<file path="src/rtl/riscv_mc_pkg.sv">
// Shared types and encodings for the multi-cycle RV32I controller: state enum,
// opcode constants, datapath select encodings and the I-type ALU op helper.
package riscv_mc_pkg;

  typedef enum logic [3:0] {
    S_RST,
    S_FETCH,
    S_DECODE,
    S_EX_ALU,
    S_ALU_WB,
    S_EX_ADDR,
    S_MEM_RD,
    S_MEM_WR,
    S_LOAD_WB,
    S_EX_BR,
    S_JUMP,
    S_HALT
  } state_e;

  localparam logic [6:0] OP_R      = 7'b0110011;
  localparam logic [6:0] OP_IMM    = 7'b0010011;
  localparam logic [6:0] OP_LOAD   = 7'b0000011;
  localparam logic [6:0] OP_STORE  = 7'b0100011;
  localparam logic [6:0] OP_BRANCH = 7'b1100011;
  localparam logic [6:0] OP_JAL    = 7'b1101111;

  localparam logic [1:0] SRCA_PC    = 2'b00;
  localparam logic [1:0] SRCA_OLDPC = 2'b01;
  localparam logic [1:0] SRCA_RS1   = 2'b10;

  localparam logic [1:0] SRCB_RS2  = 2'b00;
  localparam logic [1:0] SRCB_IMM  = 2'b01;
  localparam logic [1:0] SRCB_FOUR = 2'b10;

  localparam logic [1:0] WB_ALUOUT = 2'b00;
  localparam logic [1:0] WB_MEM    = 2'b01;
  localparam logic [1:0] WB_PC     = 2'b10;

  localparam logic [1:0] ERR_NONE    = 2'b00;
  localparam logic [1:0] ERR_ILLEGAL = 2'b01;
  localparam logic [1:0] ERR_TIMEOUT = 2'b10;

  localparam logic [3:0] ALU_ADD = 4'b0000;
  localparam logic [3:0] ALU_SUB = 4'b1000;

  // funct7[5] is only an opcode modifier for SRAI; elsewhere it is imm[10].
  function automatic logic [3:0] imm_alu_op(input logic [2:0] f3, input logic f7_5);
    return {(f3 == 3'b101) & f7_5, f3};
  endfunction

endpackage

</file>
<file path="src/rtl/mem_wait_timer.sv">
// Counts memory wait cycles; expired flags the wait cycle that would reach MEM_TIMEOUT.
// MEM_TIMEOUT=0 never expires; clear has priority over counting.
module mem_wait_timer #(
  parameter int unsigned MEM_TIMEOUT = 255
) (
  input  logic clk,
  input  logic rst_n,
  input  logic clear,
  input  logic count_en,
  output logic expired
);

  localparam int unsigned CW = (MEM_TIMEOUT < 2) ? 1 : $clog2(MEM_TIMEOUT);
  localparam logic [CW-1:0] LIMIT = (MEM_TIMEOUT == 0) ? '0 : CW'(MEM_TIMEOUT - 1);

  logic [CW-1:0] cnt_q, cnt_d;

  always_comb begin
    cnt_d = cnt_q;
    if (clear)         cnt_d = '0;
    else if (count_en) cnt_d = cnt_q + CW'(1);
  end

  always_ff @(posedge clk or negedge rst_n) begin
    if (!rst_n) cnt_q <= '0;
    else        cnt_q <= cnt_d;
  end

  assign expired = (MEM_TIMEOUT != 0) && count_en && (cnt_q == LIMIT);

endmodule

</file>
<file path="src/rtl/multicycle_ctrl.sv">
// Multi-cycle RV32I control FSM sharing one memory port; 3-5 cycles/instr plus memory waits.
// Holds mem_req until mem_ready, halts on illegal opcode or timeout; PERF_CNT_EN adds counters.
module multicycle_ctrl
  import riscv_mc_pkg::*;
#(
  parameter int unsigned MEM_TIMEOUT = 255
) (
  input  logic       clk,
  input  logic       rst_n,
  input  logic [6:0] opcode,
  input  logic [2:0] funct3,
  input  logic [6:0] funct7,
  input  logic       alu_zero,
  input  logic       mem_ready,
  output logic       mem_req,
  output logic       mem_we,
  output logic       addr_sel,
  output logic       ir_write,
  output logic       pc_write,
  output logic       pc_src,
  output logic       aluout_write,
  output logic [1:0] alu_src_a,
  output logic [1:0] alu_src_b,
  output logic [3:0] alu_op,
  output logic       reg_write,
  output logic [1:0] wb_sel,
  output logic       halted,
`ifdef PERF_CNT_EN
  output logic [31:0] cycle_cnt,
  output logic [31:0] instret_cnt,
`endif
  output logic [1:0] err
);

  state_e     state_q, state_d;
  logic [1:0] err_q, err_d;
  logic       tmo_expired;
  logic       br_taken;
  logic       unused_funct7;

  assign unused_funct7 = ^{funct7[6], funct7[4:0]};
  assign br_taken = ((funct3 == 3'b000) && alu_zero) || ((funct3 == 3'b001) && !alu_zero);

  mem_wait_timer #(.MEM_TIMEOUT(MEM_TIMEOUT)) u_wait (
    .clk      (clk),
    .rst_n    (rst_n),
    .clear    (state_d != state_q),
    .count_en (mem_req & ~mem_ready),
    .expired  (tmo_expired)
  );

  always_ff @(posedge clk or negedge rst_n) begin
    if (!rst_n) begin
      state_q <= S_RST;
      err_q   <= ERR_NONE;
    end else begin
      state_q <= state_d;
      err_q   <= err_d;
    end
  end

  always_comb begin
    state_d = state_q;
    err_d   = err_q;
    unique case (state_q)
      S_RST:    state_d = S_FETCH;
      S_FETCH: begin
        if (mem_ready)        state_d = S_DECODE;
        else if (tmo_expired) begin state_d = S_HALT; err_d = ERR_TIMEOUT; end
      end
      S_DECODE: begin
        case (opcode)
          OP_R, OP_IMM:      state_d = S_EX_ALU;
          OP_LOAD, OP_STORE: state_d = S_EX_ADDR;
          OP_BRANCH:         state_d = S_EX_BR;
          OP_JAL:            state_d = S_JUMP;
          default:           begin state_d = S_HALT; err_d = ERR_ILLEGAL; end
        endcase
      end
      S_EX_ALU:  state_d = S_ALU_WB;
      S_EX_ADDR: state_d = (opcode == OP_STORE) ? S_MEM_WR : S_MEM_RD;
      S_MEM_RD: begin
        if (mem_ready)        state_d = S_LOAD_WB;
        else if (tmo_expired) begin state_d = S_HALT; err_d = ERR_TIMEOUT; end
      end
      S_MEM_WR: begin
        if (mem_ready)        state_d = S_FETCH;
        else if (tmo_expired) begin state_d = S_HALT; err_d = ERR_TIMEOUT; end
      end
      S_ALU_WB, S_LOAD_WB, S_EX_BR, S_JUMP: state_d = S_FETCH;
      S_HALT:   state_d = S_HALT;
      default:  state_d = S_HALT;
    endcase
  end

  always_comb begin
    mem_req      = 1'b0;
    mem_we       = 1'b0;
    addr_sel     = 1'b0;
    ir_write     = 1'b0;
    pc_write     = 1'b0;
    pc_src       = 1'b0;
    aluout_write = 1'b0;
    alu_src_a    = SRCA_PC;
    alu_src_b    = SRCB_RS2;
    alu_op       = ALU_ADD;
    reg_write    = 1'b0;
    wb_sel       = WB_ALUOUT;
    halted       = (state_q == S_HALT);
    err          = err_q;
    case (state_q)
      S_FETCH: begin
        mem_req = 1'b1;
        if (mem_ready) begin
          ir_write  = 1'b1;
          alu_src_b = SRCB_FOUR;
          pc_write  = 1'b1;
        end
      end
      S_DECODE: begin
        alu_src_a    = SRCA_OLDPC;
        alu_src_b    = SRCB_IMM;
        aluout_write = 1'b1;
      end
      S_EX_ALU: begin
        alu_src_a    = SRCA_RS1;
        aluout_write = 1'b1;
        if (opcode == OP_R) begin
          alu_op = {funct7[5], funct3};
        end else begin
          alu_src_b = SRCB_IMM;
          alu_op    = imm_alu_op(funct3, funct7[5]);
        end
      end
      S_ALU_WB:  reg_write = 1'b1;
      S_EX_ADDR: begin
        alu_src_a    = SRCA_RS1;
        alu_src_b    = SRCB_IMM;
        aluout_write = 1'b1;
      end
      S_MEM_RD: begin
        mem_req  = 1'b1;
        addr_sel = 1'b1;
      end
      S_MEM_WR: begin
        mem_req  = 1'b1;
        mem_we   = 1'b1;
        addr_sel = 1'b1;
      end
      S_LOAD_WB: begin
        reg_write = 1'b1;
        wb_sel    = WB_MEM;
      end
      S_EX_BR: begin
        alu_src_a = SRCA_RS1;
        alu_op    = ALU_SUB;
        pc_write  = br_taken;
        pc_src    = br_taken;
      end
      S_JUMP: begin
        reg_write = 1'b1;
        wb_sel    = WB_PC;
        pc_write  = 1'b1;
        pc_src    = 1'b1;
      end
      default: ;
    endcase
  end

`ifdef PERF_CNT_EN
  logic [31:0] cycle_cnt_q, instret_cnt_q;

  always_ff @(posedge clk or negedge rst_n) begin
    if (!rst_n) begin
      cycle_cnt_q   <= '0;
      instret_cnt_q <= '0;
    end else begin
      if (state_q != S_RST && state_q != S_HALT)
        cycle_cnt_q <= cycle_cnt_q + 32'd1;
      if (state_d == S_FETCH && state_q != S_FETCH && state_q != S_RST)
        instret_cnt_q <= instret_cnt_q + 32'd1;
    end
  end

  assign cycle_cnt   = cycle_cnt_q;
  assign instret_cnt = instret_cnt_q;
`endif

endmodule

</file>
<file path="config.mk">
export PLATFORM = asap7
export DESIGN_NAME = multicycle_ctrl
export DESIGN_NICKNAME = d
export VERILOG_FILES = /design/src/rtl/riscv_mc_pkg.sv /design/src/rtl/mem_wait_timer.sv /design/src/rtl/multicycle_ctrl.sv
export SDC_FILE = /design/constraint.sdc
export NUM_CORES = 1
export LEC_CHECK = 0
export BUFFER_PORTS_ARGS = -buffer_cell BUFx4_ASAP7_75t_R
export CAP_MARGIN = 20
export CORE_MARGIN = 1.2
export CORE_UTILIZATION = 54
export CORNER = BC
export CTS_CLUSTER_SIZE = 10
export DETAILED_ROUTE_END_ITERATION = 10
export MAX_ROUTING_LAYER = M5
export PLACE_DENSITY = 0.82
export SETUP_SLACK_MARGIN = 20.0
export SLEW_MARGIN = 0
export SYNTH_ARGS = -nofsm -noshare
export SYNTH_HDL_FRONTEND = slang
export SYNTH_SLANG_ARGS = --single-unit
</file>
<file path="constraint.sdc">
# times in ps, capacitances in fF
create_clock -name clk -period 270 [get_ports clk]
set_input_delay 13.5 -clock clk [delete_from_list [all_inputs] [get_ports clk]]
set_output_delay 13.5 -clock clk [all_outputs]
set_load 5 [all_outputs]
</file>
**After elaboration in Yosys (flattened, before gate mapping)**

Index checks and enable logic that the tools add are counted.

- Register bits after elaboration: 14
- Word-level logic and storage cells: 80

- Add/subtract/negate cells: 1
- Eq/ne operators: 24
- Muxes and demuxes: 29
- Bitwise logic cells: 3
- Reductions and logical operators: 20

Operators with widths:

| operator | number |
|---|---|
| $pmux 4 s7 | 1 |
| $mux 4 | 5 |
| $eq 4x3->1 const B | 4 |
| $eq 4x4->1 const B | 4 |
| $mux 8 | 2 |
| $pmux 4 s4 | 1 |
| $eq 7x6->1 const B | 2 |
| $eq 7x7->1 const B | 2 |
| $pmux 2 s2 | 3 |
| $reduce_or 3->1 | 4 |
| $mux 1 | 9 |
| $add 8x1->8 const B | 1 |
| $eq 4x2->1 const B | 2 |
| $eq 8x8->1 const B | 1 |
| $mux 2 | 4 |
| $pmux 4 s2 | 1 |
| $reduce_or 2->1 | 4 |
| $eq 7x2->1 const B | 1 |
| $eq 7x5->1 const B | 1 |
| $pmux 2 s3 | 1 |
| $reduce_or 6->1 | 1 |
| $reduce_or 5->1 | 1 |
| $eq 4x1->1 const B | 1 |
| $logic_not 4->1 | 1 |
| other kinds (15) | 20 |

**Depth between registers and ports, before layout**

Gate-level depths: netlist of the first run.

- Word-level depth: 10
- Mapped depth: 8
- Gate-level depth less buffers: 7

**Cells and area by module**

From an unflattened synthesis of the first run, not the netlist that was laid out.

- Cell total of the unflattened synthesis: 152
- Area, all modules: 18.152 um^2

By module, submodules not included:

| module | instances | cells an instance | area each (um^2) |
|---|---|---|---|
| multicycle_ctrl | 1 | 112 | 12.218 |
| mem_wait_timer | 1 | 40 | 5.934 |

**Least setup slack after synthesis of the first run**

OpenSTA, ideal clock, no wires.

- Path kind: register to register
- Start: reg u_wait.cnt_q[1]
- End: reg u_wait.cnt_q[0]
- Setup time: 15.1 ps
- Data arrival time: 198.3 ps
- Path slack: 56.5 ps
- Stages on the path, launching flop included: 7
- Buffers on the path: 0
- Period minus slack after synthesis: 213.5 ps
- Cell sequence: DFFASRHQNx1 -> OR3x1 -> OR4x2 -> NAND3x1 -> OA21x2 -> OR4x2 -> AND5x1

- Longest elaborated chain between the ends: 7

Ends and longest elaborated chain:

| item | line | RTL |
|---|---|---|
| from (decl) | mem_wait_timer.sv:16 | `logic [CW-1:0] cnt_q, cnt_d;` |
| from (signal assigned) | mem_wait_timer.sv:26 | `else cnt_q <= cnt_d;` |
| $eq 8x8->1 * | mem_wait_timer.sv:29 | `assign expired = (MEM_TIMEOUT != 0) && count_en && (cnt_q == LIMIT);` |
| $logic_and 1x1->1 * | mem_wait_timer.sv:29 |  |
| $mux 4 * | multicycle_ctrl.sv:69, multicycle_ctrl.sv:84, multicycle_ctrl.sv:88 |  |
| $mux 4, on equally long branches | multicycle_ctrl.sv:68, multicycle_ctrl.sv:83, multicycle_ctrl.sv:87 |  |
| $pmux 4 s7 * | multicycle_ctrl.sv:65 | `unique case (state_q)` |
| $ne 4x4->1 * | multicycle_ctrl.sv:47 | `.clear (state_d != state_q),` |
| $mux 8 or $reduce_bool 2->1 (tied branches) | - |  |

Every way passes the cells marked *; elsewhere a longest branch is shown, timed or not.
A chain may end at the register's enable or synchronous reset.

**Worst setup path in the final report of the first run**

- Start: reg u_wait.cnt_q[1]
- End: reg u_wait.cnt_q[7]

- Longest elaborated chain between the ends: 7

Ends and longest elaborated chain:

| item | line |
|---|---|
| $eq 8x8->1 | mem_wait_timer.sv:29 |
| $logic_and 1x1->1 | mem_wait_timer.sv:29 |
| $mux 4 | multicycle_ctrl.sv:69, multicycle_ctrl.sv:84, multicycle_ctrl.sv:88 |
| $mux 4, on equally long branches | multicycle_ctrl.sv:68, multicycle_ctrl.sv:83, multicycle_ctrl.sv:87 |
| $pmux 4 s7 | multicycle_ctrl.sv:65 |
| $ne 4x4->1 | multicycle_ctrl.sv:47 |
| $mux 8 or $reduce_bool 2->1 (tied branches) | - |

Parallel ways exist; a longest one is shown, timed or not. The select of a mux whose other input is x is not followed.

==> results.sh, run 1 <==
export IMPL_leakagePower_nw=17.1
export IMPL_rsz0062_at_grt="false"
export IMPL_synthTopCellsByArea="DFFASRHQNx1 (26%), AND2x2 (6.0%), NOR2x1 (4.7%)"
export IMPL_wirelength_um=447
export IMPL_die_w_um=8.56
export IMPL_dp_cells=249
export IMPL_num_nets_final=234
export IMPL_ys_warn_count=1
export IMPL_synth_common_cells="AND2x2 (14), DFFASRHQNx1 (14), INVx1 (12), NOR2x1 (11), OR3x1 (11)"
export IMPL_grt_max_degree=18
export IMPL_ios=42
export IMPL_pwr_share_comb=0.177
export IMPL_timing_hold_ws_ps=13.5
export IMPL_setup_violations=0
export IMPL_cts_clk_slew_worst_paths_ps=18
export IMPL_p_per_area_nw_per_um2=4140
export IMPL_p_sw_frac=0.308
export IMPL_fin_skew_ps=2.28
export IMPL_postRouteAntennaNets=0
export IMPL_rows=22
export IMPL_maxCapViolations=0
export IMPL_m3_usage=0.137
export IMPL_synth_distinct_cells=41
export IMPL_cp_data_required_time_ps=287
export IMPL_clock_sinks=14
export IMPL_die_h_um=8.56
export IMPL_overflow=0
export IMPL_synth_cells=160
export IMPL_finish_utilization=0.713
export IMPL_syn_area_um2=20.5
export IMPL_ys_ff_latch=14
export IMPL_grtUsagem2=0.172
export IMPL_cts_resized=0
export IMPL_path_cells="OR3x1, OR4x2, NAND3x1, OA21x2, OR4x2, AND5x1"
export IMPL_cp_common_cell="OR4x2"
export IMPL_min_path_type="in -> async"
export IMPL_cts_path_max_buffers=2
export IMPL_yosysTopAreaCell="DFFASRHQNx1"
export IMPL_cp_end_kind="flop"
export IMPL_path_buf_inv=0
export IMPL_ys_flop_type="DFFASRHQNx1"
export IMPL_gp_congestion=0.524
export IMPL_grt_pass1_vias=1583
export IMPL_grt_usage=0.0973
export IMPL_post_route_period_util=0.851
export IMPL_cts_tree="done"
export IMPL_post_synth_cell_area_avg_um2=0.128
export IMPL_dp_hpwl_um=362
export IMPL_clk_insertion_delay_late_ps=31
export IMPL_intPower_uw=74.0
export IMPL_dp_slack_ps=24.4
export IMPL_final_cells=255
export IMPL_top_usage_layer="M2"
export IMPL_start_kind="flop"
export IMPL_drcViolationCount=0
export IMPL_status="complete, no violations"
export IMPL_dieArea_um2=73.3
export IMPL_slew_limit_headroom=0.809
export IMPL_max_stage_delay_ps=59
export IMPL_crit_fanout=8
export IMPL_drive_gt1_frac=0.455
export IMPL_synthArstFlopShare=1.00
export IMPL_hold_violations=0
export IMPL_wire_per_inst_um=1.75
export IMPL_critPathSlowestCell="DFFASRHQNx1"
export IMPL_path_delay_family="simple AND/OR/NAND/NOR gates"
export IMPL_syn_to_final_growth_pct=26.1
export IMPL_drtIter0Drc=40
export IMPL_vdd_drop_max_mv=1.95
export IMPL_setup_tns_ps=0
export IMPL_grt_pass1_wl_um=743
export IMPL_grt_use_m4=0.0267
export IMPL_p_switching_uw=33.0
export IMPL_power_frac_seq=0.464
export IMPL_drt_pass1_iterations=2
export IMPL_period_needed_ps=230
export IMPL_n_antenna_cell=0
export IMPL_criticalPathCategory="reg -> reg"
export IMPL_nFillCells=206
export IMPL_initial_core_util=0.566
export IMPL_synth_top_area_frac=0.259
export IMPL_vias=1708
export IMPL_max_freq_ghz=4.35
export IMPL_pwr_share_clk=0.359
export IMPL_seq_area_frac_synth=0.259
export IMPL_arrival_ps=247
export IMPL_io_buffers=35
export IMPL_tightestPinTransition_ps=61.1
export IMPL_vias_per_cell=6.70
export IMPL_h_tree_depth=1
export IMPL_cts_made_buffers=3
export IMPL_drv_slew=0
export IMPL_fin_ws_ps=40.2
export IMPL_cts_root_buf="BUFx2"
export IMPL_core_area_um2=36.2
## flip-flops by register name, indices dropped and copies added (netlist names)
signal        flops
err               2
state_q           4
u_wait.cnt_q      8
## power by group through the flow
stage                     Combinational, mW  Sequential (mW)  Clock [mW]
final                                0.0190           0.0496      0.0384
after global routing                 0.0199           0.0496      0.0400
after CTS                            0.0189           0.0496      0.0385
after detailed placement             0.0183           0.0511           0
after global placement               0.0179           0.0511           0
after floorplan                     0.00662           0.0511           0
## through the flow
step	instance area, µm²	total power [mW]
after CTS	25.7	0.107
final	25.9	0.107
after detailed placement	25.3	0.0693
after floorplan	21.1	0.0577
after global routing	25.9	0.110
after global placement	25.3	0.0689
## routing by layer
| layer | vias to the layer above | part of all wire | routed length [µm] |
|---|---|---|---|
| M7 | - | 0 | 0 |
| M6 | 0 | 0 | 0 |
| M5 | 0 | 0.058 | 26 |
| M4 | 29 | 0.11 | 49 |
| M3 | 114 | 0.47 | 210 |
| M2 | 907 | 0.36 | 160 |
| M1 | 658 | - | - |
## final cells by class
cell class | instances | area (µm²) | share of cell area
multi-input combinational | 120 | 13.2 | 0.512
sequential | 14 | 5.31 | 0.205
timing repair buffer | 45 | 4.48 | 0.173
tap | 44 | 1.28 | 0.0496
inverter | 15 | 0.729 | 0.0282
tie | 14 | 0.612 | 0.0237
clock buffer | 3 | 0.219 | 0.00846
## placed cells by master (no fill, tap or decap), types with 2 or more instances in the layout
master / count
AND2x2: 14
AND3x1: 10
AND4x1: 4
AND4x2: 2
AND5x1: 8
AO21x1: 6
AO31x2: 3
AO32x1: 2
AOI22x1: 2
BUFx2: 5
BUFx3: 7
BUFx4: 35
DFFASRHQNx1: 14
INVx1: 12
INVx2: 2
NAND2x1: 10
NOR2x1: 11
OA211x2: 2
OA21x2: 4
OAI21x1: 2
OR2x2: 2
OR3x1: 11
OR3x2: 3
OR4x1: 4
OR4x2: 2
TIEHIx1: 14
XNOR2x2: 6
XOR2x2: 2
## worst paths after layout
kind	from	endpoint	slack, ps	depth (start not counted)
setup / recovery	u_wait.cnt_q[1]$_DFFE_PN0P_	u_wait.cnt_q[7]$_DFFE_PN0P_	40	6
hold / removal	rst_n	err[1]$_DFFE_PN0P_	13	3
setup reg to reg	u_wait.cnt_q[1]$_DFFE_PN0P_	u_wait.cnt_q[7]$_DFFE_PN0P_	40	6
hold reg to reg	err[1]$_DFFE_PN0P_	err[1]$_DFFE_PN0P_	40	1
max in group asynchronous	rst_n	state_q[3]$_DFF_PN0_	247	3
min in group clk	mem_ready	state_q[3]$_DFF_PN0_	24	4
## timing repair
item                       CTS  global route
setup endpoints to repair    0             8
hold endpoints to repair    14             0
setup buffers                0             1
hold buffers                 2             0
## worst reg2reg max path, stage by stage (launching register included)
cell	delay (ps)
DFFASRHQNx1	59
OR3x1	27
OR4x2	38
NAND3x1	17
OA21x2	21
OR4x2	22
AND5x1	31
## logic make-up (layout without fill, tap and decap cells)
| logic type | count (synthesis) | in the layout | synth area share |
|---|---|---|---|
| AND/OR/NAND/NOR | 86 | 86 | 0.416 |
| AO/OA/AOI/OAI | 25 | 25 | 0.158 |
| buffers and inverters | 25 | 63 | 0.0939 |
| flip-flops | 14 | 14 | 0.259 |
| XOR/XNOR | 9 | 9 | 0.0711 |
| other | 1 | 14 | 0.00213 |
Power figures use the tool's default switching activity.
==> run 2: changes to the inputs <==
--- a/config.mk
+++ b/config.mk
@@ -13,7 +13,7 @@
 export CTS_CLUSTER_SIZE = 10
 export DETAILED_ROUTE_END_ITERATION = 10
 export MAX_ROUTING_LAYER = M5
-export PLACE_DENSITY = 0.82
+export PLACE_DENSITY_LB_ADDON = 0.2
 export SETUP_SLACK_MARGIN = 20.0
 export SLEW_MARGIN = 0
 export SYNTH_ARGS = -nofsm -noshare
==> constraint.sdc (replaced) <==
# times in ps, capacitances in fF
create_clock -name clk -period 230 [get_ports clk]
set_input_delay 11.5 -clock clk [delete_from_list [all_inputs] [get_ports clk]]
set_output_delay 11.5 -clock clk [all_outputs]
set_load 5 [all_outputs]
==> results.sh, run 2 (synthesis results as in run 1) <==
export IMPL_path_cells="BUFx6f, BUFx3, AND4x1, AO31x2, OR4x1, AND4x2, AND5x1"
export IMPL_h_tree_depth=1
export IMPL_cts_path_max_buffers=2
export IMPL_crit_fanout=8
export IMPL_leakagePower_nw=21.1
export IMPL_grt_pass1_vias=1693
export IMPL_setup_tns_ps=0
export IMPL_grt_max_degree=18
export IMPL_dr_wl_m4_um=49
export IMPL_n_antenna_cell=0
export IMPL_overflow=0
export IMPL_min_path_type="in -> async"
export IMPL_period_needed_ps=222
export IMPL_post_route_period_util=0.964
export IMPL_drv_slew=0
export IMPL_multi_input_area_um2=13.4
export IMPL_final_area_um2=28.4
export IMPL_drive_gt1_frac=0.528
export IMPL_dp_slack_ps=1.88
export IMPL_gp_congestion=0.553
export IMPL_arrival_ps=239
export IMPL_vias_per_cell=6.47
export IMPL_dr_wl_m3_um=261
export IMPL_path_buf_inv=2
export IMPL_wire_per_inst_um=1.74
export IMPL_largest_register="u_wait.cnt_q"
export IMPL_drtIter0Drc=29
export IMPL_cp_end_kind="flop"
export IMPL_final_cells=277
export IMPL_num_nets_final=255
export IMPL_rsz0062_at_grt="true"
export IMPL_postRouteAntennaNets=0
export IMPL_io_buffers=35
export IMPL_cts_made_buffers=3
export IMPL_die_h_um=8.56
export IMPL_grt_usage=0.0984
export IMPL_p_per_area_nw_per_um2=5180
export IMPL_dp_cells=257
export IMPL_critical_path_depth=7
export IMPL_max_stage_delay_ps=49
export IMPL_largest_reg_flops=8
export IMPL_status="complete, no violations"
export IMPL_drcViolationCount=0
export IMPL_criticalPathCategory="reg -> reg"
export IMPL_vias=1792
export IMPL_wl_m2_um=153
export IMPL_wirelength_um=482
export IMPL_dpl_instance_area_um2=26.2
export IMPL_vdd_drop_max_mv=2.21
export IMPL_cts_tree="done"
export IMPL_start_kind="flop"
export IMPL_tightestPinTransition_ps=44.6
export IMPL_dieArea_um2=73.3
export IMPL_layout_commonest_cell="BUFx4"
export IMPL_final_cell_mix="BUFx4 (31), BUFx3 (22), DFFASRHQNx1 (14), TIEHIx1 (14), AND2x2 (13)"
export IMPL_rows=22
export IMPL_reg2reg_depth=7
export IMPL_dp_hpwl_um=361
export IMPL_seq_area_um2=5.31
export IMPL_slew_limit_headroom=0.861
export IMPL_nFillCells=179
export IMPL_hold_violations=0
export IMPL_setup_violations=0
export IMPL_cts_root_buf="BUFx2"
export IMPL_clk_insertion_delay_late_ps=31
export IMPL_initial_core_util=0.566
export IMPL_fin_ws_ps=8.29
export IMPL_core_area_um2=36.2
export IMPL_fin_skew_ps=2.01
export IMPL_ios=42
export IMPL_rr_endpoint="u_wait.cnt_q[0]$_DFFE_PN0P_"
export IMPL_critPathSlowestCell="DFFASRHQNx1"
export IMPL_cts_clk_slew_worst_paths_ps=19
export IMPL_grt_pass1_wl_um=762
export IMPL_clock_sinks=14
export IMPL_maxCapViolations=0
export IMPL_syn_to_final_growth_pct=38.4
export IMPL_die_w_um=8.56
export IMPL_cp_data_required_time_ps=248
export IMPL_drt_pass1_iterations=2
export IMPL_path_delay_family="simple AND/OR/NAND/NOR gates"
export IMPL_critPathLaunch="state_q[1]$_DFF_PN0_"
export IMPL_reg2reg_slack_ps=8
export IMPL_max_freq_ghz=4.51
export IMPL_r2r_start="state_q[1]$_DFF_PN0_"
-- run 2: power breakdown --
| part | internal, mW | switching [mW] | total (mW) |
|---|---|---|---|
| logic | 0.0111 | 0.0110 | 0.0221 |
| clock network | 0.0370 | 0.0296 | 0.0666 |
| registers | 0.0580 | 0.000195 | 0.0582 |
-- run 2: per-stage QoR --
stage          utilization  hold WS (ps)  total power, mW
3_3_place_gp         0.722          21.2           0.0808
6_report             0.783          9.51            0.147
4_1_cts              0.765          10.4            0.146
2_1_floorplan            -         -5.40           0.0677
5_1_grt              0.783          9.53            0.151
3_5_place_dp         0.722          21.2           0.0812
-- run 2: worst max path at each step --
| stage | end | slack (ps) |
|---|---|---|
| final | u_wait.cnt_q[0]$_DFFE_PN0P_ | 8 |
| after global routing | u_wait.cnt_q[2]$_DFFE_PN0P_ | 4 |
| after CTS | u_wait.cnt_q[4]$_DFFE_PN0P_ | 13 |
| after detailed placement | u_wait.cnt_q[4]$_DFFE_PN0P_ | 2 |
| after global placement | u_wait.cnt_q[2]$_DFFE_PN0P_ | 4 |
| after floorplan | u_wait.cnt_q[0]$_DFFE_PN0P_ | 21 |
-- run 2: timing repair --
action	in CTS	in global routing
endpoints found under the hold margin	14	0
hold buffers	2	0
setup endpoints to repair	11	12
gates resized for setup	13	2
setup buffers	6	6
cloned	1	1
pin swaps	8	8
-- run 2: cell type report --
cell class                 instances  area share
inverter                          15      0.0262
tie                               14      0.0216
clock buffer                       4      0.0139
multi-input combinational        120       0.473
tap                               44      0.0452
sequential                        14       0.187
timing repair buffer              66       0.233
-- run 2: routing by layer --
metal / up-vias / GRT usage / part of all wire
M1: 701 / - / -
M2: 949 / 0.142 / 0.32
M3: 123 / 0.173 / 0.54
M4: 19 / 0.0234 / 0.10
M5: 0 / 0.0255 / 0.035
M6: 0 / - / 0
M7: - / - / 0
-- run 2: worst min-delay path: cells and delay by family --
kind,cells,cell delay [ps]
buffers and inverters,3,52
==> run 3: changes to the inputs <==
--- a/config.mk
+++ b/config.mk
@@ -8,7 +8,7 @@
 export BUFFER_PORTS_ARGS = -buffer_cell BUFx4_ASAP7_75t_R
 export CAP_MARGIN = 20
 export CORE_MARGIN = 1.2
-export CORE_UTILIZATION = 54
+export CORE_UTILIZATION = 53
 export CORNER = BC
 export CTS_CLUSTER_SIZE = 10
 export DETAILED_ROUTE_END_ITERATION = 10
@@ -18,4 +18,6 @@
 export SLEW_MARGIN = 0
 export SYNTH_ARGS = -nofsm -noshare
 export SYNTH_HDL_FRONTEND = slang
+export SYNTH_HIERARCHICAL = 1
+export SYNTH_MINIMUM_KEEP_SIZE = 0
 export SYNTH_SLANG_ARGS = --single-unit
==> results.sh, run 3 <==
export IMPL_status="complete, but fails checks"
export IMPL_violations="negative setup slack"
export IMPL_maxCapViolations=0
export IMPL_cp_common_cell="OR4x1"
export IMPL_vias_per_cell=6.73
export IMPL_hold_violations=0
export IMPL_core_area_um2=32.8
export IMPL_cts_tree="done"
export IMPL_intPower_uw=106
export IMPL_die_h_um=8.25
export IMPL_ys_flop_type="DFFASRHQNx1"
export IMPL_dr_wl_m4_um=62
export IMPL_max_stage_delay_ps=55
export IMPL_tightestPinTransition_ps=50.3
export IMPL_path_delay_family="simple AND/OR/NAND/NOR gates"
export IMPL_reg2reg_slack_ps=-156
export IMPL_wire_per_inst_um=1.92
export IMPL_slew_limit_headroom=0.843
export IMPL_seq_area_frac_synth=0.292
export IMPL_dp_hpwl_um=363
export IMPL_post_synth_cell_area_avg_um2=0.119
export IMPL_period_needed_ps=386
export IMPL_dr_wl_m3_um=283
export IMPL_critPathSlowestCell="DFFASRHQNx1"
export IMPL_num_nets_final=264
export IMPL_min_path_type="in -> async"
export IMPL_synth_common_cells="INVx1 (18), AND3x1 (16), AND2x2 (14), DFFASRHQNx1 (14), NAND2x1 (14)"
export IMPL_power_frac_seq=0.384
export IMPL_wirelength_um=546
export IMPL_p_switching_uw=42.9
export IMPL_overflow=0
export IMPL_n_antenna_cell=0
export IMPL_vias=1911
export IMPL_clock_sinks=14
export IMPL_pwr_share_comb=0.159
export IMPL_postRouteAntennaNets=0
export IMPL_synth_cells=152
export IMPL_grt_pass1_wl_um=788
export IMPL_setup_tns_ps=-1133
export IMPL_ys_ff_latch=14
export IMPL_fin_skew_ps=2.11
export IMPL_drv_slew=0
export IMPL_die_w_um=8.25
export IMPL_leakagePower_nw=23.6
export IMPL_drt_pass1_iterations=2
export IMPL_pwr_share_clk=0.457
export IMPL_io_buffers=35
export IMPL_grt_pass1_vias=1710
export IMPL_largest_reg_flops=8
export IMPL_final_cell_mix="BUFx3 (38), BUFx4 (26), AND3x1 (16)"
export IMPL_cts_made_buffers=3
export IMPL_drive_gt1_frac=0.533
export IMPL_wl_m2_um=176
export IMPL_crit_fanout=5
export IMPL_largest_register="u_wait/cnt_q"
export IMPL_synth_most_common_cell="INVx1"
export IMPL_p_per_area_nw_per_um2=5230
export IMPL_p_sw_frac=0.288
export IMPL_rsz0062_at_grt="true"
export IMPL_post_route_period_util=1.68
export IMPL_start_kind="flop"
export IMPL_vdd_drop_max_mv=4.17
export IMPL_path_cells="NOR2x1, AO32x1, AND2x4, INVx4, OR4x1, OR4x1, INVx2, INVx2, OR4x1, AO21x1, OA211x2, NOR2x1, OR5x1, NOR2x1, OR4x1, XOR2x2, AND2x2"
export IMPL_cp_end_kind="flop"
export IMPL_initial_core_util=0.554
export IMPL_path_buf_inv=3
export IMPL_synthTopCellsByArea="DFFASRHQNx1 (29%), AND3x1 (7.7%), AND2x2 (6.7%)"
export IMPL_arrival_ps=405
export IMPL_h_tree_depth=1
export IMPL_syn_area_um2=18.2
export IMPL_nFillCells=135
export IMPL_dieArea_um2=68.1
export IMPL_gp_congestion=0.595
export IMPL_synth_distinct_cells=32
export IMPL_yosysTopAreaCell="DFFASRHQNx1"
export IMPL_grt_usage=0.117
export IMPL_rows=21
export IMPL_cts_path_max_buffers=2
export IMPL_drcViolationCount=0
export IMPL_cts_clk_slew_worst_paths_ps=19
export IMPL_layout_commonest_cell="BUFx3"
export IMPL_drtIter0Drc=12
export IMPL_max_freq_ghz=2.59
export IMPL_clk_insertion_delay_late_ps=32
export IMPL_ys_warn_count=33
export IMPL_finish_utilization=0.870
export IMPL_cts_root_buf="BUFx2"
export IMPL_syn_to_final_growth_pct=57.1
export IMPL_ios=42
export IMPL_criticalPathCategory="reg -> reg"
export IMPL_setup_violations=12
export IMPL_dp_slack_ps=-141
export IMPL_fin_ws_ps=-156
export IMPL_cp_data_required_time_ps=249
export IMPL_synth_top_area_frac=0.292
export IMPL_grt_max_degree=15
export IMPL_synthArstFlopShare=1.00
==> run 3: cell count changes after synthesis, sizes merged, moves of 4 or more <==
cell / previous run / this run
AND5: 9 / 0
OR3: 14 / 7
AND3: 10 / 16
NOR2: 11 / 5
AND4: 6 / 2
==> run 3: cell type report <==
class | instances | area (µm²) | area share
multi-input combinational | 108 | 11.3 | 0.397
timing repair buffer | 84 | 8.62 | 0.302
sequential | 14 | 5.31 | 0.186
tap | 42 | 1.22 | 0.0429
inverter | 18 | 1.04 | 0.0363
tie | 14 | 0.612 | 0.0215
clock buffer | 4 | 0.394 | 0.0138
==> run 3: metrics by stage <==
step	hold WS [ps]	power (mW)	area, µm²	std cells
floorplan	-5.40	0.0671	18.8	164
global placement	21.2	0.0808	25.6	263
detailed placement	21.2	0.0812	25.6	263
CTS	10.6	0.148	28.2	282
global route	10.9	0.152	28.5	284
finish	9.42	0.149	28.5	284
==> run 3: worst paths after layout <==
path                                      startpoint                          end  cells after the start
worst max-delay path            state_q[2]$_DFF_PN0_  u_wait/cnt_q[6]$_DFFE_PN0P_                     17
worst min-delay path                           rst_n         state_q[3]$_DFF_PN0_                      3
worst max register to register  state_q[2]$_DFF_PN0_  u_wait/cnt_q[6]$_DFFE_PN0P_                     17
worst min register to register    err[0]$_DFFE_PN0P_           err[0]$_DFFE_PN0P_                      1
max in group asynchronous                      rst_n           err[0]$_DFFE_PN0P_                      3
min in group clk                           opcode[4]         state_q[2]$_DFF_PN0_                      4
==> run 3: tightest hold or removal path, stage by stage <==
cell	delay, ps
BUFx2	10
BUFx4	16
BUFx2	26
==> run 3: cell families after synthesis <==
group           count (synthesis)  share of synthesized area
other cells                     2                    0.00482
compound gates                 26                      0.165
simple gates                   74                      0.378
buf+inv                        28                     0.0884
xor+xnor                        8                     0.0715
flops                          14                      0.292
==> run 3: power groups by stage <==
stage	logic (mW)	registers, mW	clock network (mW)
floorplan	0.00803	0.0591	0
global placement	0.0218	0.0590	0
detailed placement	0.0222	0.0590	0
CTS	0.0230	0.0572	0.0677
global route	0.0246	0.0572	0.0702
finish	0.0237	0.0572	0.0682
==> run 3: what timing repair did <==
action / CTS / global route
hold buffers: 2 / 0
endpoints found under the hold margin: 14 / 0
setup endpoints to repair: 24 / 24
resized for setup: 33 / 7
setup buffers: 12 / 2
cloned: 1 / 0
pin swaps: 21 / 10
==> run 3: routing by layer <==
metal	vias up	part of all wire	track usage
M1	689	-	-
M2	1002	0.32	0.192
M3	181	0.52	0.200
M4	39	0.11	0.0238
M5	0	0.042	0.0145
M6	0	0	-
M7	-	0	-
